**src/rtl/ctrl_pkg.sv**
```systemverilog
// Shared types and helpers for the controller event queue: button indices,
// event encoding and one-hot decoding.
package ctrl_pkg;

  localparam int unsigned BTN_W        = 10;
  localparam int unsigned BTN_CIRCLE   = 0;
  localparam int unsigned BTN_CROSS    = 1;
  localparam int unsigned BTN_SQUARE   = 2;
  localparam int unsigned BTN_TRIANGLE = 3;
  localparam int unsigned BTN_LEFT     = 4;
  localparam int unsigned BTN_RIGHT    = 5;
  localparam int unsigned BTN_UP       = 6;
  localparam int unsigned BTN_DOWN     = 7;
  localparam int unsigned BTN_R1       = 8;
  localparam int unsigned BTN_START    = 9;

  localparam int unsigned CODE_W  = 4;
  localparam int unsigned EVENT_W = 5;

  typedef struct packed {
    logic              player;
    logic [CODE_W-1:0] code;
  } event_t;

  function automatic logic is_onehot(input logic [BTN_W-1:0] v);
    return (v != '0) && ((v & (v - 1'b1)) == '0);
  endfunction

  // Code is bit index + 1; zero means "no valid button".
  function automatic logic [CODE_W-1:0] onehot_to_code(input logic [BTN_W-1:0] v);
    logic [CODE_W-1:0] c;
    c = '0;
    if (is_onehot(v)) begin
      for (int i = 0; i < BTN_W; i++) begin
        if (v[i]) c = CODE_W'(i + 1);
      end
    end
    return c;
  endfunction

endpackage

```
**src/rtl/controller_event_queue_if.sv**
```systemverilog
// Consumer-facing event handshake: show-ahead head of the event FIFO.
interface controller_event_queue_if;
  import ctrl_pkg::*;

  logic              ev_valid;
  logic              ev_ready;
  logic              ev_player;
  logic [CODE_W-1:0] ev_code;

  modport master (output ev_valid, output ev_player, output ev_code, input ev_ready);
  modport slave  (input ev_valid, input ev_player, input ev_code, output ev_ready);
endinterface

```
**src/rtl/event_fifo.sv**
```systemverilog
// Show-ahead event FIFO; a push while full is accepted only alongside a pop.
module event_fifo
  import ctrl_pkg::*;
#(
  parameter int unsigned Depth = 8,
  localparam int unsigned PtrW = $clog2(Depth)
) (
  input  logic          clk_i,
  input  logic          rst_i,
  input  logic          push_i,
  input  logic          pop_i,
  input  event_t        wdata_i,
  output event_t        rdata_o,
  output logic          full_o,
  output logic          empty_o,
  output logic [PtrW:0] count_o
);

  event_t            mem_q [Depth];
  logic [PtrW-1:0]   wr_ptr_q, rd_ptr_q;
  logic [PtrW:0]     count_q;
  logic              do_push, do_pop;

  assign empty_o = (count_q == '0);
  assign full_o  = (count_q == (PtrW+1)'(Depth));
  assign do_pop  = pop_i && !empty_o;
  assign do_push = push_i && (!full_o || do_pop);
  assign count_o = count_q;
  // Head reads as zero while empty so the outputs are clean after reset.
  assign rdata_o = empty_o ? '0 : mem_q[rd_ptr_q];

  always_ff @(posedge clk_i) begin
    if (do_push) mem_q[wr_ptr_q] <= wdata_i;
  end

  always_ff @(posedge clk_i or posedge rst_i) begin
    if (rst_i) begin
      wr_ptr_q <= '0;
      rd_ptr_q <= '0;
      count_q  <= '0;
    end else begin
      if (do_push) wr_ptr_q <= wr_ptr_q + 1'b1;
      if (do_pop)  rd_ptr_q <= rd_ptr_q + 1'b1;
      count_q <= count_q + (PtrW+1)'(do_push) - (PtrW+1)'(do_pop);
    end
  end

endmodule

```
**src/rtl/controller_event_queue.sv**
```systemverilog
// Turns controller button changes into {player, code} events, arbitrates the two
// players' pending slots and queues events for the game logic.
module controller_event_queue
  import ctrl_pkg::*;
#(
  parameter int unsigned Depth = 8
) (
  input  logic                      clk_i,
  input  logic                      rst_i,
  input  logic [BTN_W-1:0]          c1_i,
  input  logic [BTN_W-1:0]          c2_i,
  controller_event_queue_if.master  ev,
  output logic [$clog2(Depth):0]    ev_count_o,
  output logic [1:0]                overrun_o
);

  logic [1:0][BTN_W-1:0]  cur, prev_q;
  logic [1:0]             slot_valid_q, slot_valid_d;
  logic [1:0][CODE_W-1:0] slot_code_q, slot_code_d;
  logic [1:0]             overrun_q, overrun_d;
  logic                   tie_last_q, tie_last_d;
  logic                   push, pop, full, empty, grant;
  logic [1:0]             drained;
  event_t                 wdata, rdata;

  assign cur = {c2_i, c1_i};
  assign pop = ev.ev_ready && !empty;

  always_comb begin
    slot_valid_d = slot_valid_q;
    slot_code_d  = slot_code_q;
    overrun_d    = overrun_q;
    tie_last_d   = tie_last_q;
    drained      = '0;

    // Round-robin state only advances on contested grants.
    grant = slot_valid_q[1] & ~slot_valid_q[0];
    if (&slot_valid_q) grant = ~tie_last_q;
    push = (|slot_valid_q) && (!full || pop);
    if (push && (&slot_valid_q)) tie_last_d = grant;
    if (push) drained[grant] = 1'b1;

    wdata.player = grant;
    wdata.code   = slot_code_q[grant];

    for (int p = 0; p < 2; p++) begin
      if (drained[p]) slot_valid_d[p] = 1'b0;
      if ((cur[p] != prev_q[p]) && is_onehot(cur[p])) begin
        slot_valid_d[p] = 1'b1;
        slot_code_d[p]  = onehot_to_code(cur[p]);
        if (slot_valid_q[p] && !drained[p]) overrun_d[p] = 1'b1;
      end
    end
  end

  always_ff @(posedge clk_i or posedge rst_i) begin
    if (rst_i) begin
      prev_q       <= '0;
      slot_valid_q <= '0;
      slot_code_q  <= '0;
      overrun_q    <= '0;
      tie_last_q   <= 1'b1;
    end else begin
      prev_q       <= cur;
      slot_valid_q <= slot_valid_d;
      slot_code_q  <= slot_code_d;
      overrun_q    <= overrun_d;
      tie_last_q   <= tie_last_d;
    end
  end

  event_fifo #(
    .Depth (Depth)
  ) u_fifo (
    .clk_i   (clk_i),
    .rst_i   (rst_i),
    .push_i  (push),
    .pop_i   (pop),
    .wdata_i (wdata),
    .rdata_o (rdata),
    .full_o  (full),
    .empty_o (empty),
    .count_o (ev_count_o)
  );

  assign ev.ev_valid  = !empty;
  assign ev.ev_player = rdata.player;
  assign ev.ev_code   = rdata.code;
  assign overrun_o    = overrun_q;

endmodule

```
**src/flat_wrapper.sv**
```systemverilog
// flat-port wrapper written by rule: the top's interface ports become plain ports
module controller_event_queue_flat import ctrl_pkg::*;
#(
  parameter int unsigned Depth = 8
)
  (clk_i, rst_i, c1_i, c2_i, ev_count_o, overrun_o, ev_ev_valid, ev_ev_player, ev_ev_code, ev_ev_ready);
  controller_event_queue_if ev_i ();
  input  logic clk_i;
  input  logic rst_i;
  input  logic [BTN_W-1:0] c1_i;
  input  logic [BTN_W-1:0] c2_i;
  output logic [$clog2(Depth):0] ev_count_o;
  output logic [1:0] overrun_o;
  output wire logic [$bits(ev_i.ev_valid)-1:0] ev_ev_valid;
  output wire logic [$bits(ev_i.ev_player)-1:0] ev_ev_player;
  output wire logic [$bits(ev_i.ev_code)-1:0] ev_ev_code;
  input wire logic [$bits(ev_i.ev_ready)-1:0] ev_ev_ready;
  assign ev_ev_valid = ev_i.ev_valid;
  assign ev_ev_player = ev_i.ev_player;
  assign ev_ev_code = ev_i.ev_code;
  assign ev_i.ev_ready = ev_ev_ready;
  controller_event_queue #(.Depth(Depth)) u_core (.clk_i(clk_i), .rst_i(rst_i), .c1_i(c1_i), .c2_i(c2_i), .ev(ev_i), .ev_count_o(ev_count_o), .overrun_o(overrun_o));
endmodule
```
**config.mk**
```make
export PLATFORM = asap7
export DESIGN_NAME = controller_event_queue_flat
export DESIGN_NICKNAME = d
export VERILOG_FILES = /design/src/rtl/ctrl_pkg.sv /design/src/rtl/controller_event_queue_if.sv /design/src/rtl/event_fifo.sv /design/src/rtl/controller_event_queue.sv /design/src/flat_wrapper.sv
export SDC_FILE = /design/constraint.sdc
export NUM_CORES = 1
export LEC_CHECK = 0
export ABC_AREA = 1
export BUFFER_PORTS_ARGS = -buffer_cell BUFx4_ASAP7_75t_R
export CORE_ASPECT_RATIO = 2
export CORE_MARGIN = 0.75
export CORE_UTILIZATION = 30
export CORNER = BC
export DETAILED_ROUTE_END_ITERATION = 7
export GPL_TIMING_DRIVEN = 0
export HOLD_SLACK_MARGIN = 15.0
export PLACE_DENSITY = 0.51
export SYNTH_ARGS = -nofsm -noshare
export SYNTH_HDL_FRONTEND = slang
export SYNTH_SLANG_ARGS = --single-unit
```
**constraint.sdc**
```tcl
# times in ps, capacitances in fF
create_clock -name clk_i -period 250 [get_ports clk_i]
set_clock_uncertainty 10 [all_clocks]
set_input_delay 75 -clock clk_i [delete_from_list [all_inputs] [get_ports clk_i]]
set_output_delay 75 -clock clk_i [all_outputs]
set_load 2 [all_outputs]
```
==> metrics.log, run 1 <==
INFO  metric timing.slew.headroom = 0.708
INFO  metric worst_hold_path_type = in -> reg
INFO  metric num_cts_buffers = 9
INFO  metric fmaxAchievable = roughly 3.4 GHz
INFO  metric cts_buffer_depth = 2
INFO  metric design_area = a little over 80 µm²
INFO  metric first_global_vias = between 4000 and 5000
INFO  metric clock_tree.root_cell = BUFx4_ASAP7_75t_R
INFO  metric cts_tree = done
INFO  metric timing.hold.worst_endpoint = u_core.prev_q[8]$_DFF_PP0_
INFO  metric synth_top_area_frac = 0.241
INFO  metric setup.worst_path.end_class = output port
INFO  metric p_leak = 42.9 nW
INFO  metric dr_total_vias = 4185
INFO  metric critical-path-top-cell-by-count = AO21x1_ASAP7_75t_R
INFO  metric drcViolationCount = 0
INFO  metric wirelength = 1.24 mm
INFO  metric layout_common_cells = AO21x1_ASAP7_75t_R, NOR2x1_ASAP7_75t_R, INVx1_ASAP7_75t_R, AOI21x1_ASAP7_75t_R
INFO  metric syn_area = just under 70 µm²
INFO  metric maxSlewViolCount = 0
INFO  metric worst-path-buf-inv = 3
INFO  metric mostFrequentLayoutCell = AO21x1_ASAP7_75t_R
INFO  metric rr_endpoint = u_core.u_fifo.count_o[2]$_DFF_PP0_
INFO  metric finalNetCount = between 600 and 700
INFO  metric critical_path_peak_fanout = 8
INFO  metric cap_viol_max_count = 0
INFO  metric synth_ff_type = DFFASRHQNx1_ASAP7_75t_R
INFO  metric grt_first_pass_wirelength = 2.05 mm
INFO  metric critical-path-slowest-cell = DFFASRHQNx1_ASAP7_75t_R
INFO  metric status = finished, violations left
INFO  metric port-buffer-count = 34
INFO  metric place.gp.congestion = about 0.54
INFO  metric cts.clk_slew.worst_paths = ~23 ps
INFO  metric cpLargestDelayFamily = compound AO/OA/AOI/OAI gates
INFO  metric avgViaCountPerCell = about 5.6
INFO  metric min_from = c1_i[8]
INFO  metric io_pins = 35
INFO  metric rows = roughly 80
INFO  metric m4RoutedLength = between 30 and 40 µm
INFO  metric syn_inst = 482
INFO  metric dr_iter_0_viols = 56
INFO  metric htree_num_levels = 3
INFO  metric fillers = between 1000 and 1500
INFO  metric syn2layout_area_growth = 20.8%
INFO  metric start_util = 0.304
INFO  metric regToRegSetupSlack = roughly 20 ps
INFO  metric power.density = ~26000 mW/mm²
INFO  metric filler_free_cell_count_of_the_finished_design = 750
INFO  metric worst_pin_slew = approximately 93 ps
INFO  metric path_depth_of_the_worst_reg2reg_path = 9
INFO  metric crit_chain = INVx2 -> BUFx6f -> AO21x1 -> AO21x1 -> AO21x1 -> AOI21x1 -> BUFx4f
INFO  metric grt_setup_unrepaired = true
INFO  metric overflow = 0
INFO  metric die_h = about 23 µm
INFO  metric detailroute.wirelength.m3 = 787 µm
INFO  metric whs_path_depth = 1
INFO  metric sequential_standard_cell_area = roughly 28 µm²
INFO  metric core_region_area = ~220 µm²
INFO  metric postSynth.asyncResetShare = 0.518
INFO  metric floorplan.die_area = 276 µm²
INFO  metric netlist.top_cell.by_area = DFFASRHQNx1_ASAP7_75t_R
INFO  metric final.setup.worst_slack = -47.6 ps
INFO  metric report.final.setup_viol = 5
INFO  metric die_w = 12.1 µm
INFO  metric placed_area = between 70 and 80 µm²
INFO  metric detail_route.wl_per_cell = between 1.5 and 2 µm
INFO  metric max-vdd-ir-drop = approximately 13 mV
INFO  metric drive_above_1_share = 0.276
INFO  metric global_route.usage.total = 0.0597
INFO  metric worst-endpoint-arrival = between 200 and 250 ps
INFO  metric dpl.cell_count = 714
INFO  metric detail-route-antenna-nets = 0
INFO  metric critical_path.max_stage_delay = around 52 ps
INFO  metric final_hold_viol_count = 0
INFO  metric multiInputGateArea = 34.9 µm²
INFO  metric clock_sink_count = 83
INFO  metric synth_top_cells_by_area = DFFASRHQNx1_ASAP7_75t_R, DFFHQNx1_ASAP7_75t_R, AOI21x1_ASAP7_75t_R
INFO  metric ys_warn_count = 1
INFO  metric path_class = reg -> out
INFO  metric violated_checks = negative setup slack
INFO  metric number_of_distinct_standard_cells_referenced_by_the_synthesized_netlist = 37
INFO  metric num_antenna_cells = 0
INFO  metric synth.ff_latch_count = between 80 and 90
INFO  metric synthesis.area_per_instance = 0.140 µm²
INFO  metric post_layout_utilization_of_the_core = 0.367
INFO  metric finalCritPeriodShare = 1.19
INFO  metric cp_data_required_time = 165 ps
INFO  metric worstReg2RegStart = u_core.u_fifo.count_o[2]$_DFF_PP0_
INFO  metric detail_route.wirelength.m2 = around 390 µm
INFO  metric period_needed = approximately 300 ps
INFO  metric finalPower = about 2.2 mW
INFO  metric placed_wire_length_estimate = around 1 mm
INFO  metric drt_first_pass_iters = 4
INFO  metric synth.yosys.seq_area_share = 0.413
INFO  metric clk-insertion-delay-late = about 50 ps
INFO  metric largest_net_degree_at_the_start_of_global_routing = 44
INFO  metric worst_setup_path_start_kind = flip-flop
==> cells by family (layout without fill, tap and decap cells) <==
| group | after synthesis | after routing | synth area share |
|---|---|---|---|
| AO/OA/AOI/OAI | 155 | 155 | 0.239 |
| XOR/XNOR | 30 | 30 | 0.0711 |
| adder cells (fa/ha/maj) | 2 | 2 | 0.00495 |
| buffers and inverters | 83 | 153 | 0.0700 |
| flip-flops | 83 | 83 | 0.413 |
| other | 1 | 43 | 0.000646 |
| AND/OR/NAND/NOR | 128 | 128 | 0.201 |
==> sequential cells by signal (all words and copies together), names as in the netlist <==
name                    cells
u_core.u_fifo.wr_ptr_q      3
u_core.tie_last_q           1
u_core.prev_q              20
u_core.slot_valid_q         2
u_core.u_fifo.mem_q        40
u_core.u_fifo.count_o       4
u_core.slot_code_q          8
u_core.u_fifo.rd_ptr_q      3
u_core.overrun_o            2
==> report_power, final <==
part           switching [mW]  total [mW]  leakage (nW)  internal [mW]
logic                   0.452       0.982          30.4          0.529
registers               0.132       0.864          11.3          0.732
clock network           0.209       0.319          1.26          0.110
total                   0.793        2.16          42.9           1.37
==> through the flow <==
| step | hold slack [ps] | TNS (ps) | setup WS, ps |
|---|---|---|---|
| 6_report | 19.5 | -233 | -47.6 |
| 5_1_grt | 15.2 | -293 | -59.1 |
| 4_1_cts | 16.1 | -258 | -52.7 |
| 3_5_place_dp | 25.5 | -204 | -15.6 |
| 3_3_place_gp | 25.2 | -179 | -13.7 |
| 2_1_floorplan | 24.4 | 0 | 13.0 |
==> area by class of cell <==
cell class / instances / share of cell area
multi-input combinational: 315 / 0.427
sequential: 83 / 0.342
timing repair buffer: 54 / 0.0668
tap: 156 / 0.0556
inverter: 56 / 0.0321
buffer: 27 / 0.0282
tie: 43 / 0.0230
clock inverter: 7 / 0.0139
clock buffer: 9 / 0.0112
==> routing by layer <==
layer	share of wire	track usage
M7	0	0
M5	0.027	0.0225
M4	0.027	0.0128
M6	0	0
M2	0.31	0.0966
M3	0.63	0.153
==> synth_stat cells (2+ instances only) <==
cell type                 n
NAND3x2_ASAP7_75t_R       2
INVx2_ASAP7_75t_R         2
NAND3x1_ASAP7_75t_R       8
AND2x2_ASAP7_75t_R        4
OA21x2_ASAP7_75t_R        8
NOR2x1_ASAP7_75t_R       52
OAI21x1_ASAP7_75t_R      30
NAND2x1_ASAP7_75t_R      29
AND4x1_ASAP7_75t_R        3
AOI21x1_ASAP7_75t_R      49
BUFx3_ASAP7_75t_R         6
NOR3x1_ASAP7_75t_R        2
XOR2x2_ASAP7_75t_R       29
AND2x4_ASAP7_75t_R        2
INVx1_ASAP7_75t_R        52
DFFASRHQNx1_ASAP7_75t_R  43
DFFHQNx1_ASAP7_75t_R     40
AO21x1_ASAP7_75t_R       65
BUFx2_ASAP7_75t_R        20
NOR2x2_ASAP7_75t_R        6
NAND2x2_ASAP7_75t_R       6
OR5x1_ASAP7_75t_R         7
AND3x1_ASAP7_75t_R        3
==> repair_timing <==
| item | in CTS | in global routing |
|---|---|---|
| endpoints found under the setup margin | 6 | 6 |
| endpoints found under the hold margin | 7 | 3 |
| hold buffers | 7 | 3 |
| setup buffers | 8 | 0 |
| pin swaps | 9 | 1 |
| resized for setup | 14 | 0 |
==> worst reg2reg max path: stages (launching register included) <==
cell and delay [ps]:
DFFASRHQNx1_ASAP7_75t_R 48, AND2x4_ASAP7_75t_R 18, AND2x4_ASAP7_75t_R 19, BUFx3_ASAP7_75t_R 17
NOR2x2_ASAP7_75t_R 10, NAND2x1_ASAP7_75t_R 22, AOI21x1_ASAP7_75t_R 20, INVx1_ASAP7_75t_R 14
FAx1_ASAP7_75t_R 17, XNOR2x2_ASAP7_75t_R 24
==> worst max-delay path by stage <==
stage	start	end	slack, ps	cells past startpoint
after floorplan	ev_ev_ready	u_core.u_fifo.count_o[2]$_DFF_PP0_	13	9
after global placement	ev_ev_ready	u_core.u_fifo.count_o[2]$_DFF_PP0_	-14	10
after detailed placement	ev_ev_ready	u_core.u_fifo.count_o[2]$_DFF_PP0_	-16	10
after CTS	u_core.u_fifo.rd_ptr_q[0]$_DFFE_PP0P_	ev_ev_code[2]	-53	7
after global routing	u_core.u_fifo.rd_ptr_q[0]$_DFFE_PP0P_	ev_ev_code[2]	-59	7
final	u_core.u_fifo.rd_ptr_q[0]$_DFFE_PP0P_	ev_ev_code[2]	-48	7
No activity file was read; power rests on OpenSTA's default activity.
==> run 2, diff against run 1 <==
--- a/config.mk
+++ b/config.mk
@@ -14,7 +14,9 @@
 export DETAILED_ROUTE_END_ITERATION = 7
 export GPL_TIMING_DRIVEN = 0
 export HOLD_SLACK_MARGIN = 15.0
-export PLACE_DENSITY = 0.51
+export PLACE_DENSITY = 0.5
 export SYNTH_ARGS = -nofsm -noshare
 export SYNTH_HDL_FRONTEND = slang
+export SYNTH_HIERARCHICAL = 1
+export SYNTH_MINIMUM_KEEP_SIZE = 0
 export SYNTH_SLANG_ARGS = --single-unit
==> run 2 against run 1 <==
  * The flow still finishes with violations (negative setup slack)
  * First-iteration DRC count rose by 7.1%
  * Global-route usage grew 0.87 points
  * Cell area rose by 8.0%
  * Worst hold slack better by 7.1 ps
  * Core utilization increased by 0.98 points
==> metrics.log, run 2 <==
INFO  metric status = finished, violations left
INFO  metric violated_checks = negative setup slack
INFO  metric finalPower = 2.48 mW
INFO  metric die_w = 12.4 µm
INFO  metric dpl.cell_count = 750
INFO  metric timing.hold.ws = 26.6 ps
INFO  metric num_cts_buffers = 9
INFO  metric regToRegSetupSlack = -18 ps
INFO  metric detailroute.wirelength.m3 = around 970 µm
INFO  metric number_of_distinct_standard_cells_referenced_by_the_synthesized_netlist = 36
INFO  metric place.gp.congestion = roughly 0.51
INFO  metric avgViaCountPerCell = 5.66
INFO  metric cts_buffer_depth = 2
INFO  metric placed_area = a little over 80 µm²
INFO  metric num_antenna_cells = 0
INFO  metric drive_above_1_share = 0.356
INFO  metric finalCritPeriodShare = 1.15
INFO  metric worst_pin_slew = 207 ps
INFO  metric setup.worst_path.end_class = output port
INFO  metric synth.most_common_cell = AO21x1_ASAP7_75t_R
INFO  metric worst-endpoint-arrival = ~200 ps
INFO  metric htree_num_levels = 3
INFO  metric clk-insertion-delay-late = around 42 ps
INFO  metric cap_viol_max_count = 0
INFO  metric start_util = 0.303
INFO  metric mostFrequentLayoutCell = AO21x1_ASAP7_75t_R
INFO  metric comb_power_share = 0.501
INFO  metric worst_hold_path_type = in -> reg
INFO  metric ys_top_cells_by_count = AO21x1_ASAP7_75t_R, INVx1_ASAP7_75t_R, NAND2x1_ASAP7_75t_R
INFO  metric detail_route.wl_per_cell = 1.87 µm
INFO  metric power.switching = between 0.8 and 0.9 mW
INFO  metric maxSlewViolCount = 0
INFO  metric placement.setup.worst_slack = -60.1 ps
INFO  metric p_leak = slightly above 50 nW
INFO  metric power.density = between 20000 and 30000 mW/mm²
INFO  metric final_hold_viol_count = 0
INFO  metric critical_path_peak_fanout = 5
INFO  metric synth_top_cells_by_area = DFFASRHQNx1_ASAP7_75t_R, DFFHQNx1_ASAP7_75t_R, AO21x1_ASAP7_75t_R
INFO  metric drcViolationCount = 0
INFO  metric wirelength = roughly 1.5 mm
INFO  metric synth.ff_latch_count = 83
INFO  metric synth.yosys.seq_area_share = 0.394
INFO  metric report.final.setup_viol = 48
INFO  metric final.setup.worst_slack = -36.8 ps
INFO  metric syn_area = between 70 and 80 µm²
INFO  metric syn2layout_area_growth = 24.3%
INFO  metric fmaxAchievable = around 3.5 GHz
INFO  metric postSynth.asyncResetShare = 0.518
INFO  metric placed_wire_length_estimate = roughly 1.1 mm
INFO  metric port-buffer-count = 34
INFO  metric cts_tree = done
INFO  metric layout_common_cells = AO21x1_ASAP7_75t_R, NAND2x1_ASAP7_75t_R, INVx1_ASAP7_75t_R, DFFASRHQNx1_ASAP7_75t_R, TIEHIx1_ASAP7_75t_R
INFO  metric grt_setup_unrepaired = true
INFO  metric pwr-share-clk = 0.157
INFO  metric netlist.top_cell.by_area = DFFASRHQNx1_ASAP7_75t_R
INFO  metric period_needed = roughly 290 ps
INFO  metric detail_route.wirelength.m2 = between 400 and 500 µm
INFO  metric largest_register_ffs = 40
INFO  metric grt_first_pass_wirelength = around 2.4 mm
INFO  metric timing.slew.headroom = 0.354
INFO  metric synth_ff_type = DFFASRHQNx1_ASAP7_75t_R
INFO  metric overflow = 0
INFO  metric detail-route-antenna-nets = 0
INFO  metric global_route.usage.total = 0.0684
INFO  metric core_region_area = 234 µm²
INFO  metric cellInternalPower = between 1.5 and 2 mW
INFO  metric filler_free_cell_count_of_the_finished_design = 804
INFO  metric top_register = u_core/u_fifo/mem_q
INFO  metric max-vdd-ir-drop = between 10 and 15 mV
INFO  metric io_pins = 35
INFO  metric floorplan.die_area = between 200 and 300 µm²
INFO  metric cp_data_required_time = between 150 and 200 ps
INFO  metric whs_path_depth = 1
INFO  metric path_class = reg -> out
INFO  metric m4RoutedLength = 56 µm
INFO  metric rows = 80
INFO  metric power_frac_seq = 0.342
INFO  metric synth_top_area_frac = 0.229
INFO  metric cts.clk_slew.worst_paths = approximately 13 ps
INFO  metric dr_iter_0_viols = 60
INFO  metric clock_tree.root_cell = BUFx8_ASAP7_75t_R
INFO  metric netSwitchingFraction = 0.359
INFO  metric die_h = roughly 23 µm
INFO  metric largest_net_degree_at_the_start_of_global_routing = 34
INFO  metric synthesis.area_per_instance = ~0.14 µm²
INFO  metric path_depth_of_the_worst_reg2reg_path = 13
INFO  metric ys_warn_count = 34
INFO  metric drt_first_pass_iters = 4
INFO  metric finalNetCount = ~660
INFO  metric dr_total_vias = between 4000 and 5000
INFO  metric design_area = between 80 and 90 µm²
INFO  metric syn_inst = between 500 and 600
INFO  metric worst_setup_path_start_kind = flip-flop
INFO  metric first_global_vias = 4629
INFO  metric clock_sink_count = just over 80
INFO  metric layout_top_registers = u_core/u_fifo/mem_q: 40 flops, u_core/prev_q: 20 flops, u_core/slot_code_q: 8 flops
[run 2: cell types whose count changed after synthesis, sizes merged, moves of 8 or more]
| cell | previous run | this run |
|---|---|---|
| AOI21 | 49 | 28 |
| INV | 56 | 64 |
| OA21 | 8 | 39 |
| BUF | 27 | 16 |
| NAND2 | 35 | 71 |
| OAI21 | 30 | 19 |
[run 2: per-stage QoR]
step	setup TNS [ps]	util
after CTS	-713	0.371
after floorplan	-820	-
after global placement	-1837	0.346
final	-602	0.377
after detailed placement	-1869	0.346
after global routing	-1013	0.377
[run 2: final timing paths]
| check | end | from |
|---|---|---|
| setup / recovery | ev_ev_code[2] | u_core/u_fifo/rd_ptr_q[0]$_DFFE_PP0P_ |
| hold / removal | u_core/prev_q[16]$_DFF_PP0_ | c2_i[6] |
| setup reg to reg | u_core/u_fifo/mem_q[7][3]$_DFFE_PP_ | u_core/u_fifo/count_o[1]$_DFF_PP0_ |
| hold reg to reg | u_core/overrun_o[0]$_DFFE_PP0P_ | u_core/overrun_o[0]$_DFFE_PP0P_ |
| max in group asynchronous | u_core/tie_last_q$_DFFE_PP1P_ | rst_i |
| min in group asynchronous | u_core/u_fifo/rd_ptr_q[1]$_DFFE_PP0P_ | rst_i |
[run 2: cell type report]
cell class                 count  area [µm²]
sequential                    83        28.0
clock buffer                  14        2.07
clock inverter                 2       0.146
buffer                        16        2.00
tap                          160        4.67
inverter                      64        3.08
tie                           43        1.88
timing repair inverter         1      0.0437
timing repair buffer          65        6.82
multi-input combinational    356        39.7
fill                        1145         146
[run 2: timing repair]
action / CTS / global route
pin swaps: 17 / 12
setup endpoints to repair: 52 / 51
resized for setup: 31 / 8
setup buffers: 19 / 10
gates cloned: 11 / 0
hold buffers: 0 / 0
[run 2: power groups by stage]
stage	Clock (mW)	Combinational [mW]	Sequential, mW
finish	0.390	1.24	0.849
global route	0.411	1.30	0.859
global placement	0	1.07	0.865
floorplan	0	0.887	0.847
CTS	0.396	1.22	0.845
detailed placement	0	1.08	0.865
[run 2: layer usage]
metal | GRT usage | up-vias | share of wire
M1 | - | 1865 | -
M2 | 0.103 | 2551 | 0.29
M3 | 0.177 | 107 | 0.64
M4 | 0.0188 | 25 | 0.037
M5 | 0.0255 | 0 | 0.032
M6 | 0 | 0 | 0
M7 | 0 | - | 0
[run 2: kinds of logic (layout without fill, tap and decap cells)]
logic type | after synthesis | in the layout | synth area share
xor gates and xnor gates | 30 | 30 | 0.0679
DFF | 83 | 83 | 0.394
AOI/OAI and AO/OA | 161 | 161 | 0.230
other | 2 | 43 | 0.00123
and+or+nand+nor | 157 | 163 | 0.237
buffers and inverters | 80 | 162 | 0.0655
adders and majority gates | 2 | 2 | 0.00472
[run 2: worst max-delay path: stages, from the launching register on]
cell and delay (ps):
DFFASRHQNx1_ASAP7_75t_R 50, INVx2_ASAP7_75t_R 15, BUFx6f_ASAP7_75t_R 17, AO21x1_ASAP7_75t_R 16
AO21x1_ASAP7_75t_R 17, AO21x1_ASAP7_75t_R 19, AOI21x1_ASAP7_75t_R 10, BUFx4f_ASAP7_75t_R 15
==> run 3, diff against run 2 <==
==> constraint.sdc (replaced) <==
# times in ps, capacitances in fF
create_clock -name clk_i -period 250 [get_ports clk_i]
set_clock_uncertainty 10 [all_clocks]
set_input_delay 25 -clock clk_i [delete_from_list [all_inputs] [get_ports clk_i]]
set_output_delay 25 -clock clk_i [all_outputs]
set_load 2 [all_outputs]
==> run 3 against run 2 <==
  * The flow still finishes with violations (negative setup slack)
  * Core utilization rose by 1.6 points
  * Setup slack gained 23 ps
  * Sequential power about the same
  * Flip-flop and latch count unchanged
  * Count of clock-buffer cells in the layout stayed put
  * Clock power hardly changed
  * Die area unchanged
  * First-iteration DRC count up 25%
  * Sequential share of layout area down 1.3 points
  * Via count up 5.1%
  * Highest routed layer unchanged
==> metrics.log, run 3 (synthesized netlist as in run 2, its figures left out) <==
INFO  metric dpl.cell_count = 750
INFO  metric layout_common_cells = BUFx2_ASAP7_75t_R, AO21x1_ASAP7_75t_R, NAND2x1_ASAP7_75t_R, INVx1_ASAP7_75t_R
INFO  metric filler_free_cell_count_of_the_finished_design = between 800 and 900
INFO  metric layout_top_registers = u_core/u_fifo/mem_q: 40 flops, u_core/prev_q: 20 flops, u_core/slot_code_q: 8 flops
INFO  metric timing.slew.headroom = 0.361
INFO  metric avgViaCountPerCell = about 5.5
INFO  metric dr_total_vias = roughly 4800
INFO  metric port-buffer-count = 34
INFO  metric detailroute.wirelength.m3 = ~980 µm
INFO  metric largest_register_ffs = 40
INFO  metric power_frac_seq = 0.348
INFO  metric path_class = reg -> reg
INFO  metric power.density = 26500 mW/mm²
INFO  metric mostFrequentLayoutCell = BUFx2_ASAP7_75t_R
INFO  metric report.final.setup_viol = 41
INFO  metric pwr-share-clk = 0.159
INFO  metric detail_route.wirelength.m2 = ~440 µm
INFO  metric wirelength = around 1.5 mm
INFO  metric die_w = ~12 µm
INFO  metric timing.hold.ws = 17.9 ps
INFO  metric clock_tree.root_cell = BUFx8_ASAP7_75t_R
INFO  metric grt_first_pass_wirelength = 2.43 mm
INFO  metric dr_iter_0_viols = between 70 and 80
INFO  metric drive_above_1_share = 0.411
INFO  metric io_pins = 35
INFO  metric critical_path_peak_fanout = 5
INFO  metric highest_routed_layer = M5
INFO  metric comb_power_share = 0.493
INFO  metric worst-endpoint-arrival = slightly below 300 ps
INFO  metric drt_first_pass_iters = 3
INFO  metric detail-route-antenna-nets = 0
INFO  metric largest_net_degree_at_the_start_of_global_routing = 34
INFO  metric violated_checks = negative setup slack
INFO  metric placed_wire_length_estimate = 1.10 mm
INFO  metric period_needed = between 200 and 300 ps
INFO  metric die_h = between 20 and 25 µm
INFO  metric fmaxAchievable = between 3 and 4 GHz
INFO  metric final_hold_viol_count = 0
INFO  metric cts_buffer_depth = 2
INFO  metric netSwitchingFraction = 0.356
INFO  metric num_cts_buffers = 9
INFO  metric grt_setup_unrepaired = true
INFO  metric drcViolationCount = 0
INFO  metric rows = 80
INFO  metric worst_setup_path_start_kind = flip-flop
INFO  metric floorplan.die_area = around 290 µm²
INFO  metric maxSlewViolCount = 0
INFO  metric setup.worst_path.end_class = flip-flop
INFO  metric clk-insertion-delay-late = about 43 ps
INFO  metric worst_hold_path_type = in -> reg
INFO  metric power.switching = a little under 0.9 mW
INFO  metric syn2layout_area_growth = 29.6%
INFO  metric overflow = 0
INFO  metric final.setup.worst_slack = -14.3 ps
INFO  metric finalCritPeriodShare = 1.06
INFO  metric num_antenna_cells = 0
INFO  metric max-vdd-ir-drop = around 12 mV
INFO  metric cap_viol_max_count = 0
INFO  metric status = finished, violations left
INFO  metric first_global_vias = 4935
INFO  metric finalNetCount = roughly 730
INFO  metric cellInternalPower = between 1.5 and 2 mW
INFO  metric m4RoutedLength = ~56 µm
INFO  metric core_region_area = around 230 µm²
INFO  metric top_register = u_core/u_fifo/mem_q
INFO  metric start_util = 0.303
INFO  metric fillers = 1134
INFO  metric global_route.usage.total = 0.0691
INFO  metric cts_tree = done
INFO  metric place.gp.congestion = around 0.51
INFO  metric cp_data_required_time = between 200 and 300 ps
INFO  metric detail_route.wl_per_cell = ~1.7 µm
INFO  metric cts.clk_slew.worst_paths = between 10 and 15 ps
INFO  metric htree_num_levels = 3
INFO  metric clock_sink_count = 83
INFO  metric worst_pin_slew = between 200 and 250 ps
INFO  metric p_leak = 52.4 nW
-- run 3: metal layers --
| metal | vias to the layer above | global-route usage |
|---|---|---|
| M7 | - | 0 |
| M6 | 0 | 0 |
| M5 | 0 | 0.0211 |
| M4 | 21 | 0.0183 |
| M3 | 108 | 0.181 |
| M2 | 2663 | 0.106 |
| M1 | 1987 | - |
-- run 3: path summary, 6_finish.rpt --
check                                                         to  depth (start not counted)                          startpoint  slack (ps)
setup reg to reg             u_core/u_fifo/mem_q[7][1]$_DFFE_PP_                         13  u_core/u_fifo/count_o[1]$_DFF_PP0_         -14
min in group asynchronous  u_core/u_fifo/rd_ptr_q[2]$_DFFE_PP0P_                          4                               rst_i          19
hold reg to reg                  u_core/overrun_o[0]$_DFFE_PP0P_                          1     u_core/overrun_o[0]$_DFFE_PP0P_          28
max in group asynchronous          u_core/tie_last_q$_DFFE_PP1P_                          3                               rst_i         117
setup / recovery             u_core/u_fifo/mem_q[7][1]$_DFFE_PP_                         13  u_core/u_fifo/count_o[1]$_DFF_PP0_         -14
hold / removal                       u_core/prev_q[19]$_DFF_PP0_                          4                             c2_i[9]          18
-- run 3: per-stage QoR --
step           cell area, µm²  setup slack (ps)  TNS, ps  power (mW)   util
2_1_floorplan            73.0             -39.2     -820        1.73      -
3_3_place_gp             81.1             -57.4    -1811        1.93  0.346
3_5_place_dp             81.1             -60.1    -1841        1.94  0.346
4_1_cts                  91.2             -15.4     -399        2.42  0.389
5_1_grt                  92.0             -21.8     -662        2.53  0.393
6_report                 92.0             -14.3     -309        2.44  0.393
-- run 3: power by group through the flow --
stage	registers, mW	logic [mW]	clock network (mW)
3_5_place_dp	0.865	1.08	0
6_report	0.849	1.20	0.389
4_1_cts	0.846	1.18	0.396
5_1_grt	0.860	1.25	0.411
2_1_floorplan	0.847	0.887	0
3_3_place_gp	0.865	1.07	0
-- run 3: what timing repair did --
action | 4_1_cts | 5_1_grt
setup buffers | 18 | 4
hold endpoints to repair | 35 | 0
hold buffers | 73 | 0
pin swaps | 15 | 14
setup endpoints to repair | 51 | 50
gates resized for setup | 7 | 13
cloned | 5 | 0
-- run 3: critical path, cell delays in order, from the launching register on --
cell	delay, ps
DFFASRHQNx1_ASAP7_75t_R	51
NAND2x2_ASAP7_75t_R	23
NOR2x2_ASAP7_75t_R	12
INVx2_ASAP7_75t_R	8
AO21x2_ASAP7_75t_R	17
OA21x2_ASAP7_75t_R	20
INVx3_ASAP7_75t_R	6
AOI21x1_ASAP7_75t_R	13
BUFx6f_ASAP7_75t_R	16
AND2x4_ASAP7_75t_R	18
NAND2x2_ASAP7_75t_R	10
BUFx6f_ASAP7_75t_R	17
NAND2x2_ASAP7_75t_R	9
OA21x2_ASAP7_75t_R	16
-- run 3: area by class of cell --
cell class,instances,area [µm²],share of cell area
Clock buffer,14,2.07,0.0225
Tie cell,43,1.88,0.0204
Sequential cell,83,28.0,0.304
Buffer,16,1.87,0.0203
Tap cell,160,4.67,0.0507
Inverter,64,3.08,0.0334
Clock inverter,2,0.146,0.00158
Multi-Input combinational cell,354,39.2,0.426
Timing Repair Buffer,130,11.2,0.122
